[config.mk]
export PLATFORM = asap7
export DESIGN_NAME = mem_bank_2r1w
export DESIGN_NICKNAME = d
export VERILOG_FILES = /design/src/rtl/mem_bank_2r1w.sv
export SDC_FILE = /design/constraint.sdc
export NUM_CORES = 1
export LEC_CHECK = 0
export BUFFER_PORTS_ARGS = -buffer_cell BUFx2_ASAP7_75t_R
export CORE_MARGIN = 1.2
export CORE_UTILIZATION = 42
export CORNER = WC
export CTS_BUF_LIST = BUFx8_ASAP7_75t_R
export DETAILED_ROUTE_END_ITERATION = 12
export PLACE_DENSITY_LB_ADDON = 0.08
export SETUP_SLACK_MARGIN = 10.0
export SYNTH_ARGS = -nofsm -noshare
export SYNTH_HDL_FRONTEND = slang
export SYNTH_SLANG_ARGS = --single-unit
[constraint.sdc]
# times in ps, capacitances in fF
create_clock -name clk -period 530 [get_ports clk]
set_input_delay 53 -clock clk [delete_from_list [all_inputs] [get_ports clk]]
set_output_delay 53 -clock clk [all_outputs]
set_load 2 [all_outputs]
[src/rtl/mem_bank_2r1w.sv]
// Two-read / one-write table memory with a sequential clear sweep.
// Read ports are combinational (READ_LAT=0) or registered with write-through (READ_LAT=1).
//
// state | meaning
// ------+-----------------------------------------------------------------
// IDLE  | normal operation; writes accepted, reads return memory contents
// CLEAR | sweep writes INIT_VAL to mem[clr_ptr] each cycle; busy asserted
module mem_bank_2r1w #(
   parameter int                 DATA_W   = 13,
   parameter int                 ADDR_W   = 6,
   parameter int                 DEPTH    = 64,
   parameter int                 READ_LAT = 0,
   parameter logic [DATA_W-1:0]  INIT_VAL = '0
) (
   input  logic              clk,
   input  logic              reset,
   input  logic              clr,
   output logic              busy,
   input  logic              w_rb,
   input  logic [ADDR_W-1:0] w_addr,
   input  logic [DATA_W-1:0] data_in,
   output logic              wr_drop,
   input  logic [ADDR_W-1:0] ra_addr,
   output logic [DATA_W-1:0] ra_out,
   input  logic [ADDR_W-1:0] rb_addr,
   output logic [DATA_W-1:0] rb_out
);

   typedef enum logic {IDLE, CLEAR} state_t;

   // one extra bit so DEPTH == 2**ADDR_W still compares correctly
   localparam logic [ADDR_W:0]   DEPTH_EXT = (ADDR_W+1)'(DEPTH);
   localparam logic [ADDR_W-1:0] LAST_PTR  = ADDR_W'(DEPTH-1);

   state_t            state;
   logic [ADDR_W-1:0] clr_ptr;
   logic [DATA_W-1:0] mem [DEPTH];

   logic w_in_range;
   logic ra_in_range;
   logic rb_in_range;
   logic clear_start;
   logic wr_ok;
   logic wr_bad;

   assign w_in_range  = {1'b0, w_addr}  < DEPTH_EXT;
   assign ra_in_range = {1'b0, ra_addr} < DEPTH_EXT;
   assign rb_in_range = {1'b0, rb_addr} < DEPTH_EXT;

   assign busy        = (state == CLEAR);
   assign clear_start = !reset && (state == IDLE) && clr;
   // a clear request in the same cycle takes precedence over the write
   assign wr_ok       = !reset && (state == IDLE) && !clr && w_rb && w_in_range;
   assign wr_bad      = w_rb && (busy || !w_in_range || ((state == IDLE) && clr));

   always_ff @(posedge clk) begin
      if (reset) begin
         state   <= CLEAR;
         clr_ptr <= '0;
         wr_drop <= 1'b0;
      end else begin
         wr_drop <= wr_bad;
         case (state)
            IDLE: begin
               if (clr) begin
                  state   <= CLEAR;
                  clr_ptr <= '0;
               end
            end
            CLEAR: begin
               if (clr_ptr == LAST_PTR) begin
                  state   <= IDLE;
                  clr_ptr <= '0;
               end else begin
                  clr_ptr <= clr_ptr + 1'b1;
               end
            end
            default: begin
               state   <= CLEAR;
               clr_ptr <= '0;
            end
         endcase
      end
   end

   // contents are only ever cleared by the sweep, never by reset directly
   always_ff @(posedge clk) begin
      if (!reset) begin
         if (state == CLEAR) begin
            mem[clr_ptr] <= INIT_VAL;
         end else if (wr_ok) begin
            mem[w_addr] <= data_in;
         end
      end
   end

   generate
      if (DEPTH < 1 || DEPTH > (2**ADDR_W)) begin : g_bad_depth
         $error("mem_bank_2r1w: DEPTH must be in 1..2**ADDR_W");
      end

      if (READ_LAT == 0) begin : g_rd_comb
         assign ra_out = (busy || !ra_in_range) ? INIT_VAL : mem[ra_addr];
         assign rb_out = (busy || !rb_in_range) ? INIT_VAL : mem[rb_addr];
      end else if (READ_LAT == 1) begin : g_rd_reg
         always_ff @(posedge clk) begin
            if (reset) begin
               ra_out <= INIT_VAL;
               rb_out <= INIT_VAL;
            end else begin
               if (busy || !ra_in_range || clear_start)
                  ra_out <= INIT_VAL;
               else if (wr_ok && (w_addr == ra_addr))
                  ra_out <= data_in;
               else
                  ra_out <= mem[ra_addr];

               if (busy || !rb_in_range || clear_start)
                  rb_out <= INIT_VAL;
               else if (wr_ok && (w_addr == rb_addr))
                  rb_out <= data_in;
               else
                  rb_out <= mem[rb_addr];
            end
         end
      end else begin : g_bad_lat
         $error("mem_bank_2r1w: READ_LAT must be 0 or 1");
      end
   endgenerate

endmodule

## Word-level counts from Yosys, hierarchy flattened

Memories as Yosys holds them, arrays and structs flattened.
Index checks and enable logic that the tools add are counted.

- Add/sub/neg operators: 1
- Equality and inequality tests: 2
- Multiplexer cells: 18
- Bitwise operators: 1
- Reduce and logical (&&, ||, !) cells: 9

Operators with widths:

| operator | number |
|---|---|
| $mux W13 | 3 |
| $mux W6 | 3 |
| $reduce_or A13 Y1 | 1 |
| $pmux W6 S2 | 1 |
| $mux W1 | 10 |
| $add A6 B1 Y6 const B | 1 |
| $eq A6 B6 Y1 const B | 1 |
| $logic_and A1 B1 Y1 | 5 |
| $logic_not A1 Y1 | 2 |
| $ne A2 B2 Y1 const B | 1 |
| $pmux W1 S2 | 1 |
| $logic_or A1 B1 Y1 | 1 |
| $not A1 Y1 | 1 |

- Register bits after elaboration: 8
- Bits in writable memories: 832
- Bits of input ports: 35
- Logic and storage cells: 35
- Memories kept: 1

Memories:

| name | depth | width | read ports | clocked after memory_dff | write ports | RTL line | RTL |
|---|---|---|---|---|---|---|---|
| mem | 64 | 13 | 2 | 0 | 1 | 37 | `logic [DATA_W-1:0] mem [DEPTH];` |

## Logic depth before layout (Yosys ltp)

Gate-level depths: netlist (run 1).

- Depth after elaboration: 10
- Mapped depth: 11
- Mapped depth without buffers: 6

## Least setup slack after synthesis (run 1)

No wires, ideal clock.

- Path kind: register to register
- Start: register state (netlist: busy)
- End: memory mem[31][7]
- Library setup time: 28.3 ps
- Arrival: 476.8 ps
- Data required time: 501.7 ps
- Path slack: 24.9 ps
- Stages on the path, launching flop included: 12
- Period minus slack after synthesis: 505.1 ps
- Cell sequence: DFFHQNx1 > BUFx6f > INVx4 > BUFx12f > OR5x1 > OA21x2 > BUFx6f > OR5x1 > BUFx6f > BUFx12f > NAND2x1 > OA21x2

- Cells in the longest elaborated chain, start to end: 10

RTL lines:

| what | RTL line | RTL |
|---|---|---|
| start: declaration | 35 | `state_t state;` |
| start signal: assignment | 58 | `state <= CLEAR;` |
| start signal: assignment | 66 | `state <= CLEAR;` |
| start signal: assignment | 72 | `state <= IDLE;` |
| $not A1 Y1 | - |  |
| $logic_and A1 B1 Y1 (3 in a row) | 53 | `assign wr_ok = !reset && (state == IDLE) && !clr && w_rb && w_in_range;` |
| $mux W1 | 91 | `end else if (wr_ok) begin` |
| $mux W1 | 89 | `if (state == CLEAR) begin` |
| $mux W1 | 88 | `if (!reset) begin` |
| $mux W1 (implied by the code) | 92 | `mem[w_addr] <= data_in;` |
| $reduce_or A13 Y1 (no source line) | - |  |
| $mux W13 (no source line) (tied with other cells) | - |  |
| end: declaration | 37 |  |

Parallel ways exist; a longest one is shown, timed or not.

==> results.json, run 1 <==
{
  "antenna_cells": 0,
  "dp.cells": 6480,
  "drive_gt1_frac": 0.367,
  "p_int_mw": 2.50,
  "crit_path_max_incr_delay_ps": 89,
  "coreArea_sq_mm": 0.00167,
  "clock_latency_ps": 152,
  "setup_ws_ps": -142,
  "gp_congestion": 0.654,
  "synth_comb_area_leader": "compound AO/OA/AOI/OAI gates",
  "dpl.hpwl_microns": 18200,
  "synthToLayoutAreaGrowth_pct": 14.3,
  "cts_max_level": 3,
  "ios": 63,
  "ys_warn_count": 1,
  "power.share.clock": 0.377,
  "grt_overflow": 0,
  "p_seq_frac": 0.470,
  "critPathLaunchType": "register",
  "crit_slowest_cell": "OR5x1",
  "grt_usage": 0.157,
  "worst_path_most_repeated_cell": "OA211x2",
  "maxSlewHeadroom": 0.444,
  "violations": "negative setup slack",
  "synth_area_leader_cell": "DFFHQNx1",
  "die_w_microns": 43.5,
  "io_buffers": 62,
  "path_cells": "NAND2x1 -> OA211x2 -> AO21x1 -> OR5x1 -> OA211x2 -> AO32x1 -> BUFx3",
  "start_util": 0.424,
  "arrival_ps": 619,
  "drt.antenna.violating_nets": 0,
  "crit_required_ps": 477,
  "wl_m4_microns": 3660,
  "p_comb_frac": 0.153,
  "synth.avg_cell_area_sq_um": 0.119,
  "yosys.area_share.simple": 0.272,
  "status": "finished with violations",
  "netlist_area_sq_um": 709,
  "synth_cells": 5966,
  "synth.most_common_cell": "NAND2x1",
  "drt_iter0_drc": 1640,
  "wirelength_m2_microns": 10100,
  "synth-xor-area-share": 0.000678,
  "p_leak_nw": 11900,
  "ys_types": 38,
  "ys_top_cells_by_count": "NAND2x1, DFFHQNx1, AO21x1, OA211x2, INVx1",
  "vias": 62200,
  "wl_m3_microns": 12300,
  "routed_wl_microns": 26900,
  "tightestPinTransition_ps": 178,
  "drcViolationCount": 0,
  "critPathKind": "reg2out",
  "clock_skew_ps": 12.6,
  "cts_tree": "done",
  "grt_max_degree": 38,
  "setup_viol": 848,
  "cap_violations": 0,
  "clock_path_buffers": 3,
  "final_cells": 6877,
  "switching_share": 0.258,
  "synth-seq-cells": 840,
  "cts_num_sinks": 840,
  "synth_flop_cell": "DFFHQNx1",
  "rsz0062_at_grt": "true",
  "fmax_mhz": 1490,
  "powerDensity_mw_per_mm2": 4180,
  "synth-async-reset-ratio": 0,
  "total_power_mw": 3.39,
  "syn-num-nets": 6001,
  "min_path_type": "in2reg",
  "synth.area.top_cells": "DFFHQNx1, NAND2x1, OA211x2, AO21x1, OA21x2",
  "drtPass1Iterations": 5,
  "vias_per_cell": 9.04,
  "ctsRootBufferMaster": "BUFx8",
  "die_area_sq_mm": 0.00189,
  "p_sw_mw": 0.875,
  "grt_pass1_wl_microns": 35000,
  "finalCritPeriodShare": 1.27,
  "rows": 151,
  "synth-seq-area-share": 0.345,
  "fin_nets": 6454,
  "synth_top_area_frac": 0.345,
  "synthAdderAreaFrac": 0,
  "die_y_microns": 43.5,
  "finalHoldViolCount": 0,
  "grt_pass1_vias": 49200,
  "wl_per_cell_microns": 3.91,
  "clkTransAtPathRegs_ps": 23,
  "ir_worst_vdd_v": 0.00204,
  "crit_path_max_fanout": 3,
  "nFillCells": 8863,
  "synth-compound-area-share": 0.276,
  "r2r_slack_ps": -75,
  "min_period_ps": 672,
  "slew_violations": 0,
  "crit_path_end_kind": "output port",
  "cts_buffers": 111
}
## worst max-delay path, delay by kind of cell, from the launching register on
kind / cells / cell delay, ps
AO/OA/AOI/OAI: 4 / 227
AND/OR/NAND/NOR: 2 / 107
flip-flops: 1 / 89
buffers and inverters: 1 / 40
## registers in the layout (all words and copies together), names as in the netlist
signal / cells
busy: 1
clr_ptr: 6
mem: 832
wr_drop: 1
## layout by cell type, fill, tap and decap left out, types with 25 or more instances in the layout
cell type,synthesis,final
OR5x1,86,82
AO21x1,644,644
OA211x2,612,612
BUFx3,186,149
DFFHQNx1,840,839
OR3x1,242,232
OR4x1,153,153
OA21x2,421,422
NAND2x2,1,63
BUFx2,382,366
AND2x2,60,53
AO32x1,27,27
AOI21x1,32,32
NOR2x1,310,300
OAI21x1,90,90
BUFx8,0,141
INVx1,463,500
AND4x1,40,25
NAND2x1,1007,948
AND3x1,225,219
BUFx6f,39,363
BUFx12f,11,46
## power groups by stage
stage                     clock (mW)  sequential, mW  combinational (mW)
after detailed placement           0            1.64               0.471
after global placement             0            1.64               0.471
final                           1.28            1.59               0.518
after global routing            1.34            1.60               0.531
after CTS                       1.28            1.59               0.488
after floorplan                    0            1.64               0.349
## through the flow
| step | TNS (ps) | util | worst slack [ps] | hold slack [ps] | area (sq um) |
|---|---|---|---|---|---|
| floorplan | 0 | - | 24.9 | 56.9 | 709 |
| global placement | -5371 | 0.446 | -111 | 82.1 | 746 |
| detailed placement | -5680 | 0.446 | -113 | 82.4 | 746 |
| CTS | -27647 | 0.472 | -152 | 0.163 | 790 |
| global route | -39627 | 0.484 | -161 | 5.35 | 811 |
| finish | -32621 | 0.484 | -142 | 19.4 | 811 |
## logic make-up after synthesis
group | count (synthesis)
buffers and inverters | 1102
flip-flops | 840
AND/OR/NAND/NOR | 2140
XOR/XNOR | 3
AO/OA/AOI/OAI | 1881
## repair_timing
| item | 4_1_cts | 5_1_grt |
|---|---|---|
| endpoints found under the setup margin | 617 | 858 |
| resized for setup | 208 | 298 |
| pin swaps | 139 | 134 |
| hold endpoints to repair | 13 | 2 |
| setup buffers | 74 | 66 |
| hold buffers | 13 | 2 |
| gates cloned | 22 | 34 |
## metal layers
| layer | global-route usage | vias to the layer above | share of wire |
|---|---|---|---|
| M1 | - | 21500 | - |
| M2 | 0.379 | 35200 | 0.37 |
| M3 | 0.302 | 4934 | 0.46 |
| M4 | 0.0580 | 488 | 0.14 |
| M5 | 0.0296 | 18 | 0.029 |
| M6 | 0.000680 | 0 | 0.0010 |
| M7 | 0 | - | 0 |
## path summary, 6_finish.rpt
kind	from	end	depth (start not counted)
setup / recovery	mem[34][2]	ra_out[2]	7
hold / removal	data_in[7]	mem[56][7]	4
setup reg to reg	busy	mem[31][6]	10
hold reg to reg	mem[43][1]	mem[43][1]	1
## area by class of cell
| cell class | count | area, sq um | area share |
|---|---|---|---|
| Clock buffer | 138 | 24.1 | 0.0298 |
| Clock inverter | 55 | 2.74 | 0.00338 |
| Inverter | 466 | 20.5 | 0.0253 |
| Multi-Input combinational cell | 4030 | 396 | 0.488 |
| Sequential cell | 840 | 245 | 0.302 |
| Tap cell | 378 | 11.0 | 0.0136 |
| Timing Repair Buffer | 970 | 111 | 0.137 |
Note: power is estimated with default switching activity, not from simulation.
==> run 2, diff against run 1 <==
==> constraint.sdc (replaced) <==
# times in ps, capacitances in fF
create_clock -name clk -period 530 [get_ports clk]
set_input_delay 53 -clock clk [delete_from_list [all_inputs] [get_ports clk]]
set_output_delay 53 -clock clk [all_outputs]
set_load 5 [all_outputs]
==> run 2 against run 1 <==
  * The run still ends with negative setup slack unresolved
  * Non-clock buffer count up 102
  * First-iteration DRC count down 5.4%
  * Global-route usage up 0.20 points
  * Hold slack better by 0.36 ps
  * Largest cell class unchanged
  * Highest routed layer is now M7
==> results.json, run 2 (synthesis gave the netlist of run 1 again) <==
{
  "status": "finished with violations",
  "drt.antenna.violating_nets": 0,
  "worstHoldStart": "data_in[6]",
  "vias": 63200,
  "cts_num_sinks": 840,
  "path_cells": "NAND2x1 -> OA211x2 -> AO21x1 -> OR5x1 -> OA211x2 -> AO32x1 -> BUFx3",
  "grt_pass1_vias": 49200,
  "powerDensity_mw_per_mm2": 4110,
  "min_to": "mem[18][6]",
  "slew_violations": 0,
  "cts_max_level": 3,
  "fmax_mhz": 1430,
  "rows": 151,
  "place_area_sq_um": 748,
  "min_period_ps": 697,
  "critical-path-top-delay-family": "compound AO/OA/AOI/OAI gates",
  "ctsRootBufferMaster": "BUFx8",
  "clkTransAtPathRegs_ps": 22,
  "grt_overflow": 0,
  "maxSlewHeadroom": 0.477,
  "rsz0062_at_grt": "true",
  "coreArea_sq_mm": 0.00167,
  "wl_per_cell_microns": 3.95,
  "setup_ws_ps": -167,
  "r2r_slack_ps": -95,
  "crit_path_max_incr_delay_ps": 96,
  "crit_path_end_kind": "output port",
  "routed_wl_microns": 27600,
  "synthToLayoutAreaGrowth_pct": 17.1,
  "grt_usage": 0.159,
  "worst_path_most_repeated_cell": "OA211x2",
  "cts_buffers": 109,
  "drcViolationCount": 0,
  "r2r_cells": 13,
  "ir_worst_vdd_v": 0.00176,
  "grt_max_degree": 42,
  "critPathLaunchType": "register",
  "r2r-end": "mem[46][9]",
  "regMostFlops": "mem",
  "clock_latency_ps": 152,
  "fin_setup_tns_ps": -57270,
  "worst-path-buf-inv": 1,
  "start_util": 0.424,
  "final_common_cell": "NAND2x1",
  "setup_viol": 854,
  "crit_slowest_cell": "OR5x1",
  "largest_register_ffs": 832,
  "p_leak_nw": 12700,
  "finalInstanceArea_sq_um": 831,
  "vias_per_cell": 9.06,
  "clock_path_buffers": 3,
  "cts_tree": "done",
  "antenna_cells": 0,
  "worst_hold_slack_ps": 19.8,
  "holdPathStages": 5,
  "die_w_microns": 43.5,
  "tightestPinTransition_ps": 167,
  "crit_required_ps": 477,
  "total_power_mw": 3.41,
  "finalHoldViolCount": 0,
  "min_path_type": "in2reg",
  "r2r_start": "busy",
  "largest_registers": "mem (832), clr_ptr (6)",
  "drt_iter0_drc": 1552,
  "critPathKind": "reg2out",
  "die_y_microns": 43.5,
  "crit_path_max_fanout": 3,
  "clock_skew_ps": 12.7,
  "nFillCells": 8959,
  "arrival_ps": 644,
  "io_buffers": 62,
  "die_area_sq_mm": 0.00189,
  "gp_congestion": 0.637,
  "cap_violations": 0,
  "ios": 63,
  "dpl.hpwl_microns": 18200,
  "fin_nets": 6554,
  "final_util": 0.497,
  "violations": "negative setup slack",
  "finalCritPeriodShare": 1.31,
  "drtPass1Iterations": 5,
  "drive_gt1_frac": 0.385,
  "grt_pass1_wl_microns": 35400,
  "layout_common_cells": "NAND2x1, DFFHQNx1, AO21x1, OA211x2, INVx1"
}
[run 2: worst max path at each step]
stage               slack (ps)  cells past startpoint        end       start
global placement          -112                      9  rb_out[2]  rb_addr[0]
finish                    -167                      7  ra_out[2]  mem[34][2]
global route              -176                      7  ra_out[2]  mem[34][2]
CTS                       -167                      7  ra_out[2]  mem[34][2]
detailed placement        -112                      9  rb_out[2]  rb_addr[0]
floorplan                   14                      8  ra_out[6]  ra_addr[1]
[run 2: timing repair]
action	in CTS	in global routing
endpoints found under the setup margin	661	858
pin swaps	155	161
gates resized for setup	329	469
gates cloned	33	54
endpoints found under the hold margin	10	0
hold buffers	11	0
setup buffers	93	92
[run 2: area by class of cell]
class / count / area [sq um] / area share
flip-flops and latches: 840 / 245 / 0.295
clock buffers: 142 / 24.8 / 0.0299
repair buffers: 1072 / 128 / 0.154
inverters: 466 / 20.6 / 0.0247
clock inverters: 52 / 2.64 / 0.00318
well taps: 378 / 11.0 / 0.0133
multi-input cells: 4030 / 399 / 0.480
[run 2: per-stage QoR]
step,worst slack (ps),instances
2_1_floorplan,13.9,5966
3_5_place_dp,-112,6515
4_1_cts,-167,6846
3_3_place_gp,-112,6515
6_report,-167,6980
5_1_grt,-176,6980
[run 2: tightest hold or removal path, stage by stage]
cell and delay [ps]:
BUFx2 28, NAND2x2 19, BUFx2 44, OR3x1 32, OAI21x1 11
[run 2: power breakdown]
part	leakage (nW)	internal, mW	switching [mW]
Sequential	2430	1.55	0.0408
Clock	496	0.721	0.580
Combinational	9730	0.250	0.258
Total	12700	2.52	0.879
[run 2: per-layer routing]
metal,share of wire,GRT usage,up-vias,routed length [microns]
M4,0.14,0.0541,477,3810
M3,0.46,0.313,5407,12800
M1,-,-,21700,-
M6,0.00014,0,2,4
M7,0.000036,0,-,1
M2,0.37,0.383,35600,10300
M5,0.026,0.0261,6,710
==> run 3, diff against run 2 <==
--- a/config.mk
+++ b/config.mk
@@ -5,6 +5,7 @@
 export SDC_FILE = /design/constraint.sdc
 export NUM_CORES = 1
 export LEC_CHECK = 0
+export ABC_AREA = 1
 export BUFFER_PORTS_ARGS = -buffer_cell BUFx2_ASAP7_75t_R
 export CORE_MARGIN = 1.2
 export CORE_UTILIZATION = 42
==> constraint.sdc (replaced) <==
# times in ps, capacitances in fF
create_clock -name clk -period 570 [get_ports clk]
set_input_delay 57 -clock clk [delete_from_list [all_inputs] [get_ports clk]]
set_output_delay 57 -clock clk [all_outputs]
set_load 2 [all_outputs]
==> run 3 against run 2 <==
  * The run still ends with negative setup slack unresolved
  * Sequential power fell by 13%
  * Design area up 42%
  * Wire length up 29%
  * Worst setup slack gained 130 ps
  * Final cell count is 39% higher
  * Critical path depth grew 8
  * Global-route usage down 1.2 points
  * Die area up 39%
  * Clock skew increased by 1.2 ps
  * Register-to-register slack improved by 62 ps
  * Hold slack lost 8.3 ps
==> results.json, run 3 <==
{
  "drive_gt1_frac": 0.202,
  "setup_ws_ps": -33.3,
  "maxSlewHeadroom": 0.254,
  "drtPass1Iterations": 7,
  "clock_latency_ps": 157,
  "grt_usage": 0.148,
  "ys_top_cells_by_count": "OAI21x1, NOR2x1, NAND2x1, INVx1, DFFHQNx1",
  "slew_violations": 0,
  "clkTransAtPathRegs_ps": 22,
  "drt.antenna.violating_nets": 0,
  "cts_tree": "done",
  "synth_cells": 8401,
  "fin_nets": 9198,
  "status": "finished with violations",
  "vias": 81100,
  "crit_path_max_fanout": 8,
  "io_buffers": 62,
  "vias_per_cell": 8.35,
  "syn-num-nets": 8436,
  "arrival_ps": 745,
  "die_w_microns": 51.3,
  "grt_pass1_wl_microns": 46700,
  "antenna_cells": 0,
  "drcViolationCount": 0,
  "synth-seq-cells": 840,
  "p_leak_nw": 16900,
  "synth.most_common_cell": "OAI21x1",
  "regMostFlops": "mem",
  "violations": "negative setup slack",
  "ys_types": 28,
  "wl_m4_microns": 4000,
  "synth.avg_cell_area_sq_um": 0.120,
  "min_path_type": "in2reg",
  "final_common_cell": "OAI21x1",
  "fmax_mhz": 1660,
  "cts_max_level": 3,
  "synth_area_leader_cell": "DFFHQNx1",
  "grt_overflow": 0,
  "coreArea_sq_mm": 0.00238,
  "die_area_sq_mm": 0.00264,
  "ir_worst_vdd_v": 0.00193,
  "min_period_ps": 603,
  "finalHoldViolCount": 0,
  "clock_path_buffers": 3,
  "die_y_microns": 51.3,
  "setup_viol": 629,
  "dpl.hpwl_microns": 23800,
  "grt_max_degree": 40,
  "gp_congestion": 0.598,
  "synth.area.top_cells": "DFFHQNx1, OAI21x1, NAND3x1, NOR2x1, NAND2x1",
  "drt_iter0_drc": 1023,
  "synth-async-reset-ratio": 0,
  "wirelength_m2_microns": 14000,
  "critPathLaunchType": "register",
  "ctsRootBufferMaster": "BUFx8",
  "rows": 180,
  "crit_required_ps": 711,
  "ios": 63,
  "finalCritPeriodShare": 1.06,
  "tightestPinTransition_ps": 239,
  "powerDensity_mw_per_mm2": 2670,
  "largest_register_ffs": 832,
  "netlist_area_sq_mm": 0.00101,
  "total_power_mw": 3.16,
  "synth_flop_cell": "DFFHQNx1",
  "start_util": 0.424,
  "synth-seq-area-share": 0.244,
  "cts_num_sinks": 840,
  "cts_buffers": 120,
  "ys_warn_count": 1,
  "crit_path_end_kind": "register",
  "cap_violations": 0,
  "clock_skew_ps": 13.9,
  "routed_wl_microns": 35600,
  "critPathKind": "reg2reg",
  "wl_per_cell_microns": 3.66,
  "rsz0062_at_grt": "true",
  "largest_registers": "mem (832), clr_ptr (6)",
  "synth_top_area_frac": 0.244,
  "grt_pass1_vias": 67300,
  "layout_common_cells": "OAI21x1, NOR2x1, NAND2x1, INVx1, DFFHQNx1",
  "r2r_slack_ps": -33,
  "fin_setup_tns_ps": -6350,
  "wl_m3_microns": 16900,
  "nFillCells": 12600,
  "synthToLayoutAreaGrowth_pct": 17.6
}
run 3: critical path, stage by stage, from the launching register on:
cell and delay, ps:
DFFHQNx1 91, INVx3 20, BUFx6f 26, NOR2x2 14, AND3x4 42, BUFx6f 32, AOI21x1 48, INVx2 36
NAND2x2 39, BUFx6f 34, NOR2x2 25, BUFx12f 40, BUFx12f 36, BUFx12f 35, NAND3x1 27, NAND2x1 19
run 3: what timing repair did:
item,4_1_cts,5_1_grt
endpoints found under the hold margin,18,0
hold buffers,15,0
cloned,0,85
pin swaps,198,240
setup buffers,134,239
setup endpoints to repair,764,810
resized for setup,120,749
run 3: final cells by class:
type | count | area, sq um | share of cell area
clock buffers | 159 | 27.8 | 0.0235
clock inverters | 62 | 3.30 | 0.00279
inverters | 863 | 38.4 | 0.0324
multi-input cells | 5879 | 667 | 0.564
flip-flops and latches | 840 | 245 | 0.207
well taps | 451 | 13.2 | 0.0111
repair buffers | 1459 | 189 | 0.159
run 3: report_power, final:
group,internal (mW),leakage [nW],switching [mW]
logic,0.131,14300,0.303
clock network,0.753,561,0.582
registers,1.38,2100,0.000703
total,2.26,16900,0.886
run 3: layer usage:
metal	GRT usage	vias to the layer above	share of wire
M1	-	28400	-
M2	0.368	47000	0.39
M3	0.293	5148	0.47
M4	0.0380	448	0.11
M5	0.0173	4	0.018
M6	0	0	0.000028
M7	0	-	0
run 3: logic make-up after synthesis:
| logic type | after synthesis | share of synthesized area |
|---|---|---|
| compound gates | 2524 | 0.292 |
| simple gates | 3355 | 0.355 |
| flops | 840 | 0.244 |
| buf+inv | 1682 | 0.110 |
run 3: metrics by stage:
stage	area [sq um]	setup slack, ps	hold slack [ps]	util	instances
6_report	1180	-33.3	11.5	0.498	9713
5_1_grt	1180	-62.4	-1.88	0.498	9713
4_1_cts	1100	-46.8	0.117	0.465	9392
3_5_place_dp	1060	-23.3	90.2	0.445	9023
3_3_place_gp	1060	-23.9	89.3	0.445	9023
2_1_floorplan	1010	5.59	62.0	-	8401
run 3: final timing paths:
path | start | to | depth (start not counted)
hold / removal | data_in[2] | mem[19][2] | 5
setup / recovery | busy | mem[9][8] | 15
hold reg to reg | mem[11][12] | mem[11][12] | 3
setup reg to reg | busy | mem[9][8] | 15
